<file path="src/rtl/mips_pipe_pkg.sv">
// Shared pipeline definitions: branch-type codes, fetch constants and redirect FSM encoding.
package mips_pipe_pkg;

  localparam logic [2:0] BR_NONE = 3'b000;
  localparam logic [2:0] BR_BEQ  = 3'b001;
  localparam logic [2:0] BR_BNE  = 3'b010;
  localparam logic [2:0] BR_BLEZ = 3'b011;
  localparam logic [2:0] BR_BGTZ = 3'b100;
  localparam logic [2:0] BR_BLTZ = 3'b101;

  localparam logic [31:0] RESET_PC_DEFAULT = 32'h0000_3000;
  localparam logic [31:0] PC_STEP          = 32'd4;

  typedef enum logic {
    StIdle = 1'b0,
    StPend = 1'b1
  } redir_state_e;

  // Codes 110/111 are unused encodings and must behave like BR_NONE.
  function automatic logic is_branch(input logic [2:0] br_ctrl);
    return (br_ctrl >= BR_BEQ) && (br_ctrl <= BR_BLTZ);
  endfunction

endpackage

</file>
<file path="src/rtl/branch_target_adder.sv">
// Combinational PC-relative branch target: id_pc + 4 + (sext(id_imm) << 2), wrapping mod 2^32.
module branch_target_adder
  import mips_pipe_pkg::*;
(
  input  logic [31:0] id_pc,
  input  logic [15:0] id_imm,
  output logic [31:0] br_target
);

  logic [31:0] offset;

  assign offset    = {{14{id_imm[15]}}, id_imm, 2'b00};
  assign br_target = id_pc + PC_STEP + offset;

endmodule

</file>
<file path="src/rtl/pc_redirect_unit.sv">
// Fetch PC register with branch/jump redirect, IF/ID flush, one-entry redirect buffer for
// fetch back-pressure, and branch performance counters.
module pc_redirect_unit
  import mips_pipe_pkg::*;
#(
  parameter logic [31:0] RESET_PC = RESET_PC_DEFAULT,
  parameter int unsigned CNT_W    = 32
) (
  input  logic             clk,
  input  logic             rst,
  input  logic             stall_if,
  input  logic             fetch_ready,
  input  logic             id_valid,
  input  logic [31:0]      id_pc,
  input  logic [15:0]      id_imm,
  input  logic [2:0]       br_ctrl,
  input  logic             br_taken,
  input  logic             jump_en,
  input  logic [31:0]      jump_target,
  output logic [31:0]      pc,
  output logic             if_id_flush,
  output logic             redirect_pending,
  output logic [CNT_W-1:0] br_eval_cnt,
  output logic [CNT_W-1:0] br_taken_cnt
);

  localparam logic [CNT_W-1:0] CntOne = CNT_W'(1);

  redir_state_e     state_q;
  logic [31:0]      pc_q;
  logic [31:0]      pend_target_q;
  logic [CNT_W-1:0] br_eval_cnt_q;
  logic [CNT_W-1:0] br_taken_cnt_q;

  logic [31:0] br_target;
  logic [31:0] redir_tgt;
  logic        is_br;
  logic        id_live;
  logic        redir_req;

  branch_target_adder u_branch_target_adder (
    .id_pc     (id_pc),
    .id_imm    (id_imm),
    .br_target (br_target)
  );

  // An ID instruction only acts when not stalled and no older redirect is still buffered.
  assign is_br     = is_branch(br_ctrl);
  assign id_live   = id_valid & ~stall_if & (state_q == StIdle);
  assign redir_req = id_live & (jump_en | (is_br & br_taken));
  assign redir_tgt = jump_en ? jump_target : br_target;

  always_ff @(posedge clk) begin
    if (rst) begin
      state_q        <= StIdle;
      pc_q           <= RESET_PC;
      pend_target_q  <= '0;
      br_eval_cnt_q  <= '0;
      br_taken_cnt_q <= '0;
    end else if (!stall_if) begin
      if (id_live && is_br) begin
        br_eval_cnt_q <= br_eval_cnt_q + CntOne;
        if (br_taken) br_taken_cnt_q <= br_taken_cnt_q + CntOne;
      end
      if (fetch_ready) begin
        if (redir_req) begin
          pc_q <= redir_tgt;
        end else if (state_q == StPend) begin
          pc_q    <= pend_target_q;
          state_q <= StIdle;
        end else begin
          pc_q <= pc_q + PC_STEP;
        end
      end else if (redir_req) begin
        pend_target_q <= redir_tgt;
        state_q       <= StPend;
      end
    end
  end

  assign pc               = pc_q;
  assign if_id_flush      = redir_req;
  assign redirect_pending = (state_q == StPend);
  assign br_eval_cnt      = br_eval_cnt_q;
  assign br_taken_cnt     = br_taken_cnt_q;

endmodule

</file>
<file path="config.mk">
export PLATFORM = asap7
export DESIGN_NAME = pc_redirect_unit
export DESIGN_NICKNAME = d
export VERILOG_FILES = /design/src/rtl/mips_pipe_pkg.sv /design/src/rtl/branch_target_adder.sv /design/src/rtl/pc_redirect_unit.sv
export SDC_FILE = /design/constraint.sdc
export NUM_CORES = 1
export LEC_CHECK = 0
export BUFFER_PORTS_ARGS = -buffer_cell BUFx2_ASAP7_75t_R
export CAP_MARGIN = 20
export CORE_ASPECT_RATIO = 0.8
export CORE_MARGIN = 0.75
export CORE_UTILIZATION = 40
export CORNER = WC
export DETAILED_ROUTE_END_ITERATION = 7
export GPL_ROUTABILITY_DRIVEN = 0
export SKIP_CTS_REPAIR_TIMING = 1
export SLEW_MARGIN = 20
export SYNTH_ARGS = -nofsm -noshare
export SYNTH_HDL_FRONTEND = slang
export SYNTH_HIERARCHICAL = 1
export SYNTH_MINIMUM_KEEP_SIZE = 0
export SYNTH_SLANG_ARGS = --single-unit
</file>
<file path="constraint.sdc">
# times in ps, capacitances in fF
create_clock -name clk -period 850 [get_ports clk]
set_input_delay 0 -clock clk [delete_from_list [all_inputs] [get_ports clk]]
set_output_delay 0 -clock clk [all_outputs]
set_load 5 [all_outputs]
</file>
; Word-level counts from Yosys, hierarchy flattened
; Cells that the tools add are included.
[totals]
ff_bits = 129
[op_classes]
n_bitwise = 8
muxes = 6
order_cmp = 2
reduce_logical = 8
eq_ne = 1
addsub = 5
[op_table]
columns = cell, count
row1 = 32-bit two-way mux, 3
row2 = 32-bit by 1-bit adder with 32-bit output (second input constant), 2
row3 = 32-bit by 3-bit adder with 32-bit output (second input constant), 2
row4 = 32-bit adder, 1
row5 = 3-bit AND reduction, 3
row6 = 1-bit AND, 4
row7 = 2-bit AND reduction, 2
row8 = 3-bit by 1-bit greater-or-equal comparator with 1-bit output (second input constant), 1
row9 = 3-bit <= comparator (second input constant), 1
row10 = 1-bit two-way mux, 3
row11 = 1-bit inverter, 3
row12 = 1-bit logical AND, 2
row13 = 2-bit inequality test (second input constant), 1
row14 = 2-bit nonzero test, 1
row15 = 1-bit bitwise OR, 1

; Depth between registers and ports, before layout
; Gate-level depths: netlist of run 1.
[logic_depth]
word_depth = 7
ltp_mapped = 16
mapped_depth_nobuf = 15

; Cells and area by module
; The synthesis of run 1 kept the hierarchy.
[modules_own_cells]
columns = module, seq_area_each_um2, cells_each, area_each_um2, n_inst
row1 = pc_redirect_unit, 37.616, 952, 112.937, 1
row2 = branch_target_adder, 0.000, 360, 39.322, 1

; Worst setup path after synthesis of run 1
; Ideal clock, no wire load.
[synth_path]
kind = in2reg
start = input port id_pc[5]
end = register pc_q[25] (netlist: pc[25])
arrival_time_ps = 682.4
path_slack_ps = 159.2
path_stages = 15
path_buffers = 1
t_required_ps = 841.5
setup_ps = 8.5
path_cell_list = AND2x2 FAx1 OR2x2 AO21x1 AO33x2 AND3x1 AO21x1 OA31x2 OA21x2 XNOR2x1 AO21x1 OA21x2 AO21x1 OA211x2 BUFx2
[synth_between]
elab_chain_cells = 4
[synth_rtl]
columns = element, line_no
row1 = from (decl), pc_redirect_unit.sv:14  ; input logic [31:0] id_pc,
row2 = 32-bit by 3-bit adder with 32-bit output, branch_target_adder.sv:13  ; assign br_target = id_pc + PC_STEP + offset;
row3 = 32-bit adder, branch_target_adder.sv:13
row4 = net br_target[25], pc_redirect_unit.sv:35  ; logic [31:0] br_target;
row5 = 32-bit two-way mux, pc_redirect_unit.sv:51  ; assign redir_tgt = jump_en ? jump_target : br_target;
row6 = 32-bit two-way mux, pc_redirect_unit.sv:66  ; if (redir_req) begin
row7 = to (signal assigned), pc_redirect_unit.sv:67  ; pc_q <= redir_tgt;
row8 = to (signal assigned), pc_redirect_unit.sv:69  ; pc_q <= pend_target_q;
row9 = to (signal assigned), pc_redirect_unit.sv:72  ; pc_q <= pc_q + PC_STEP;
row10 = to (decl), pc_redirect_unit.sv:30  ; logic [31:0] pc_q;
; The timed path passes the listed nets, and every way through them passes these cells.
; A chain may end at the register's enable or synchronous reset.

; Final worst setup path of run 1
[layout_path]
start = register state_q (netlist: redirect_pending)
end = output port if_id_flush
[layout_between]
elab_chain_cells = 3
[layout_rtl]
columns = element, line_no
row1 = from (decl), pc_redirect_unit.sv:29  ; redir_state_e state_q;
row2 = from (signal assigned), pc_redirect_unit.sv:55  ; state_q <= StIdle;
row3 = from (signal assigned), pc_redirect_unit.sv:70  ; state_q <= StIdle;
row4 = from (signal assigned), pc_redirect_unit.sv:76  ; state_q <= StPend;
row5 = 1-bit inverter, pc_redirect_unit.sv:49  ; assign id_live = id_valid & ~stall_if & (state_q == StIdle);
row6 = 1-bit AND, pc_redirect_unit.sv:49
row7 = 1-bit AND, pc_redirect_unit.sv:50  ; assign redir_req = id_live & (jump_en | (is_br & br_taken));
row8 = to (decl), pc_redirect_unit.sv:21  ; output logic if_id_flush,
; Every way passes these cells.

==> results of run 1 <==
==> power breakdown <==
part           switching (uW)  internal (uW)  leakage, uW
Clock                    70.3            157        0.178
Sequential               3.95            148        0.333
Combinational            51.4           51.3         1.77
==> state kept, by name (all words and copies together), names as in the netlist <==
name / flops
br_eval_cnt: 32
br_taken_cnt: 32
pc: 32
pend_target_q: 32
redirect_pending: 1
==> layout make-up <==
class / instances / area share
Clock inverter: 7 / 0.00346
Timing Repair Buffer: 232 / 0.102
Clock buffer: 24 / 0.0444
Sequential cell: 129 / 0.218
Multi-Input combinational cell: 910 / 0.572
Tap cell: 128 / 0.0216
Inverter: 149 / 0.0380
==> final timing paths <==
path	start	endpoint	cells after the start
worst max-delay path	redirect_pending$_SDFFE_PP0P_	if_id_flush	6
worst min-delay path	jump_target[19]	pend_target_q[19]$_SDFFE_PP0P_	5
worst max register to register	redirect_pending$_SDFFE_PP0P_	pend_target_q[5]$_SDFFE_PP0P_	8
worst min register to register	br_taken_cnt[5]$_SDFFE_PP0P_	br_taken_cnt[5]$_SDFFE_PP0P_	1
==> stage by stage <==
step | util | power, uW
floorplan | - | 243
global placement | 0.429 | 258
detailed placement | 0.429 | 258
CTS | 0.450 | 484
global route | 0.459 | 496
finish | 0.459 | 484
==> worst reg2reg max path: stages, from the launching register on <==
cell      delay [ps]
DFFHQNx2         100
NAND2x1           41
OR3x1             64
OA31x2            94
BUFx2            100
OR2x2             92
BUFx10            61
NAND2x1           19
OA211x2           53
==> cell families after synthesis <==
logic type,Yosys count
flops,129
fa+ha+maj,10
simple gates,506
compound gates,275
xor+xnor,119
buf+inv,273
==> per-layer routing <==
| metal | part of all wire | vias up |
|---|---|---|
| M1 | - | 4693 |
| M2 | 0.44 | 6441 |
| M3 | 0.45 | 693 |
| M4 | 0.090 | 112 |
| M5 | 0.022 | 0 |
| M6 | 0 | 0 |
| M7 | 0 | - |
==> cells in the final DEF (no fill, tap or decap), drive strengths merged, types with 3 or more instances in the layout <==
master | synthesis | final
FA | 3 | 3
OA21 | 32 | 32
OR2 | 29 | 29
BUF | 124 | 256
INV | 149 | 156
XOR2 | 15 | 15
OR5 | 20 | 20
DFFHQN | 129 | 129
AO31 | 4 | 4
NOR2 | 48 | 48
OA31 | 3 | 3
AOI221 | 3 | 3
OA211 | 51 | 51
NAND3 | 4 | 4
AOI211 | 3 | 3
AND5 | 3 | 3
AO32 | 18 | 18
AO22 | 3 | 3
OAI21 | 30 | 30
AOI21 | 22 | 22
OR4 | 54 | 54
AND2 | 107 | 107
OR3 | 87 | 87
AND4 | 20 | 20
AND3 | 47 | 47
NAND2 | 77 | 77
OAI22 | 3 | 3
NOR3 | 10 | 10
XNOR2 | 104 | 104
MAJ | 7 | 7
AO21 | 87 | 87
AO221 | 9 | 9
==> metrics, run 1 <==
post-DP HPWL=2700 um; worst vdd ir=2.96 mV; Final Skew=8.57 ps; Cell Chain, Critical Path=NAND2x1, OR3x1, OA31x2, INVx1, BUFx2, BUFx2; M3 routed WL=1600 um; max-slew violations=0; Top delay family on crit path=buffers and inverters; first-pass GRT wire length=~5500 um; CP required=roughly 850 ps; vias per cell=between 7 and 8; Max Buffers Root-to-Sink=2; RSZ-0062 raised after global routing=no; M4 wire length=323 um; clock sink count=129; vias in the first global route=10,669; Cells after Synth=1,312; DR DRC count=0; core box area=376 um2; Num CTS Buffers=17; outcome=complete, no violations; n_diodes=0; Design Area, Final=between 150 and 200 um2; global routing's busiest layer=M2; Ys Warns=33; share of cells above drive strength 1=0.424; Post-synth top flop=DFFHQNx1; post-route ant nets=0; post-synthesis adder-cell area fraction=0.0101; Root Driver=BUFx8; Core Rows=64; total die area=approximately 440 um2; Max Cap Viol=0; number of synthesized register bits=129; placed cell area=161 um2; Tmin final=roughly 640 ps; Worst Tran Pin Value=220 ps; leading post-synthesis cells by cell area=DFFHQNx1 25%, XNOR2x2 10%, AND2x2 6.1%, BUFx2 5.5%, AO21x1 5.0%; max_slew headroom=0.311; worst setup margin=206 ps; H-tree depth=4; total number of vias=11,939; cell with the most instances after synthesis=INVx1; Placement Setup Slack=158 ps; M4 Track Usage GR=0.0264; sequential fraction of the synthesis area=0.247; Crit path buffers/inverters=3; placed cells=1,513; TritonRoute pass-1 iters=4; net count after synthesis=about 1,400; Peak Freq=approximately 1600 MHz; Synth top cells by count=149 x INVx1, 129 x DFFHQNx1, 114 x BUFx2; startpoint types=flop; # port buffers=about 190; Setup TNS Final=0 ps; FFs w/ async S/R, synth=0; Global Route Usage Sum=0.0957; M2 GRT Util=0.248; Die X-Extent=23.3 um; Cell Count, Final, Fillers Out=1,579; final setup fails=0; arrival time at the worst endpoint=644 ps; largest net degree at the start of global routing=roughly 60; CP most frequent cell=BUFx2; PwrDens=2800 nW/um2; Multi-input gate area=~99 um2; XOR/XNOR Fraction of Synth Area=0.126; Max FO, Critical Path=23; Ports=188; period utilization=0.758; worst setup path class=reg -> out; count of final hold-check violations=0; GRT overflow=0; Worst-path clk slew=roughly 19 ps; cell taking the most area after synthesis=DFFHQNx1; GRT M3 Usage=0.175; Initial DRC Count=287; final wirelength=3580 um; Starting Density=0.405; syn avg cell area=0.116 um2; M2 WL=1580 um; post-synthesis cell area=152 um2; Leak=2.28 uW; Die Y-Extent=roughly 19 um; worst skew pair latency=roughly 110 ps; number of distinct library cells after synthesis=41; simple-gate share of the synthesized area=0.309; post-synth top area share=0.247; Storage cell area=37.6 um2; FILL cells=1,973; compound-cell area share of the yosys netlist=0.204; Min-Delay Path Class=in -> reg; Avg WL per Cell=2.26 um; slowest cell delay on critical path=100 ps; R2R Setup Slk=215 ps; Area Overhead vs Synth=13.4%; hold_ws=1.02 ps; CTS tree=built; endpoint type of the worst setup path=output port; Final #Nets=1,532; CP max-delay cell=DFFHQNx2; main combinational cell family by area after synthesis=simple AND/OR/NAND/NOR gates
No activity file was read; power rests on OpenSTA's default activity.
==> run 2, diff against run 1 <==
==> constraint.sdc (replaced) <==
# times in ps, capacitances in fF
create_clock -name clk -period 540 [get_ports clk]
set_input_delay 0 -clock clk [delete_from_list [all_inputs] [get_ports clk]]
set_output_delay 0 -clock clk [all_outputs]
set_load 5 [all_outputs]
==> run 2 against run 1 <==
Against the previous run: the flow now finishes with violations (negative setup slack); critical path type is now in -> reg; die area unchanged; highest routed layer unchanged; worst setup slack got worse by 220 ps; clock power increased by 46%; utilization increased by 2.6 points.
==> metrics, run 2 (synthesized netlist as in run 1, its figures left out) <==
worst skew pair latency=114 ps (+2 ps); DR DRC count=0 (unchanged); Max Buffers Root-to-Sink=2 (unchanged); CP required=632 ps (-218 ps); first-pass GRT wire length=5540 um (+0.78%); share of cells above drive strength 1=0.472 (+0.0482); Global Route Usage Sum=0.0958 (about the same); Ports=188 (unchanged); Tmin final=between 500 and 600 ps; most common cell after layout, fill and taps aside=BUFx2; post-DP HPWL=2800 um (+4.0%); Initial DRC Count=346 (+21%); PwrDens=4120 nW/um2 (+47%); largest net degree at the start of global routing=112 (+90%); FILL cells=1,990 (+0.86%); worst vdd ir=2.75 mV (-7.2%); Max Cap Viol=0 (unchanged); commonest cells after routing, fill and taps aside=331 x BUFx2, 147 x INVx1, 128 x DFFHQNx1, 105 x AND2x2, 96 x XNOR2x2; Starting Density=0.405 (unchanged); Max FO, Critical Path=5 (-78%); max-slew violations=0 (unchanged); startpoint types=primary input; M4 wire length=311 um (-3.7%); Worst Tran Pin Value=201 ps (-19.2 ps); max_slew headroom=0.371 (+0.0600); Root Driver=BUFx8; failing checks=negative setup slack; clock sink count=129 (unchanged); Num CTS Buffers=17 (unchanged); final wirelength=3600 um (+0.67%); Peak Freq=1810 MHz; Die Y-Extent=19.0 um (unchanged); Placement Setup Slack=-127 ps (-285 ps); arrival time at the worst endpoint=643 ps (about the same); total number of vias=12,288 (+2.9%); Final Total Pwr=752 uW (+55%); final setup fails=2 (+2); Final Skew=10.4 ps (+1.82 ps); Worst-path clk slew=18 ps (about the same); worst setup margin=-11.2 ps (-217 ps); Area Overhead vs Synth=19.8%; CTS tree=built; RSZ-0062 raised after global routing=yes; Leak=2.42 uW (+6.4%); n_diodes=0 (unchanged); Final #Nets=1,656 (+8.1%); outcome=finished with violations; M3 routed WL=1590 um (-0.63%); core box area=376 um2 (unchanged); endpoint type of the worst setup path=flop; worst setup path class=in -> reg; Avg WL per Cell=2.11 um (-6.7%); Min-Delay Path Class=in -> reg; hold_ws=1.46 ps (+0.439 ps); M2 WL=1630 um (+3.3%); vias in the first global route=10,932 (+2.5%); total die area=442 um2 (unchanged); post-route ant nets=0 (unchanged); TritonRoute pass-1 iters=4 (unchanged); period utilization=1.02; # port buffers=187 (unchanged); GRT overflow=0 (unchanged); H-tree depth=4 (unchanged); count of final hold-check violations=0 (unchanged); Core Rows=64 (unchanged); vias per cell=7.21 (-4.6%); Die X-Extent=23.3 um (unchanged)
## run 2: cell types whose count changed in the layout (fill, tap and decap cells not counted), moves of 2 or more
cell,before,now
BUFx24,4,2
CKINVDCx5p33,0,2
INVx5,3,5
BUFx3,2,12
INVx3,5,3
BUFx2,224,331
BUFx10,4,2
BUFx5,0,3
BUFx6f,3,7
## run 2: critical path: stages
cell     delay (ps)
BUFx12f          19
AND2x4           29
FAx1             68
BUFx3            43
OR2x2            35
AO21x1           37
AO33x2           74
AND3x1           29
AO21x1           40
OA31x2           41
OA21x2           40
XNOR2x1          30
AO21x1           35
OA21x2           38
AO21x1           32
OA211x2          52
## run 2: path summary, 6_finish.rpt
check                               start                        endpoint  slack [ps]  cells after the start
max                             id_imm[3]             pc[25]$_SDFFE_PP0P_         -11                     16
min                       jump_target[27]  pend_target_q[27]$_SDFFE_PP0P_           1                      4
max reg2reg            pc[6]$_SDFFE_PP0P_             pc[31]$_SDFFE_PP0P_          19                      7
min reg2reg  br_taken_cnt[5]$_SDFFE_PP0P_    br_taken_cnt[5]$_SDFFE_PP0P_          97                      1
## run 2: power by group
part           total (uW)  leakage (uW)  switching [uW]  internal, uW
Clock                 332         0.163             114           218
Sequential            239         0.334            5.16           233
Combinational         180          1.93            85.1          93.3
## run 2: routing by layer
metal	track usage	share of wire	vias to the layer above
M4	0.0282	0.086	115
M5	0.0161	0.021	0
M2	0.250	0.45	6584
M7	0	0	-
M3	0.174	0.44	646
M6	0	0	0
M1	-	-	4943
## run 2: metrics by stage
step           setup TNS, ps  instances   util  cell area, um2
6_report               -18.6       1704  0.485             182
5_1_grt                -61.0       1704  0.485             182
2_1_floorplan          -2118       1312      -             153
3_3_place_gp           -2342       1635  0.454             171
3_5_place_dp           -2623       1635  0.454             171
4_1_cts                -80.5       1667  0.476             179
## run 2: final cells by class
cell class,instances,area [um2],share of cell area
Multi-Input combinational cell,910,99.0,0.543
Sequential cell,129,37.6,0.206
Timing Repair Buffer,356,27.4,0.150
Clock buffer,22,6.71,0.0368
Inverter,149,6.56,0.0360
Tap cell,128,3.73,0.0205
Clock inverter,10,1.41,0.00775
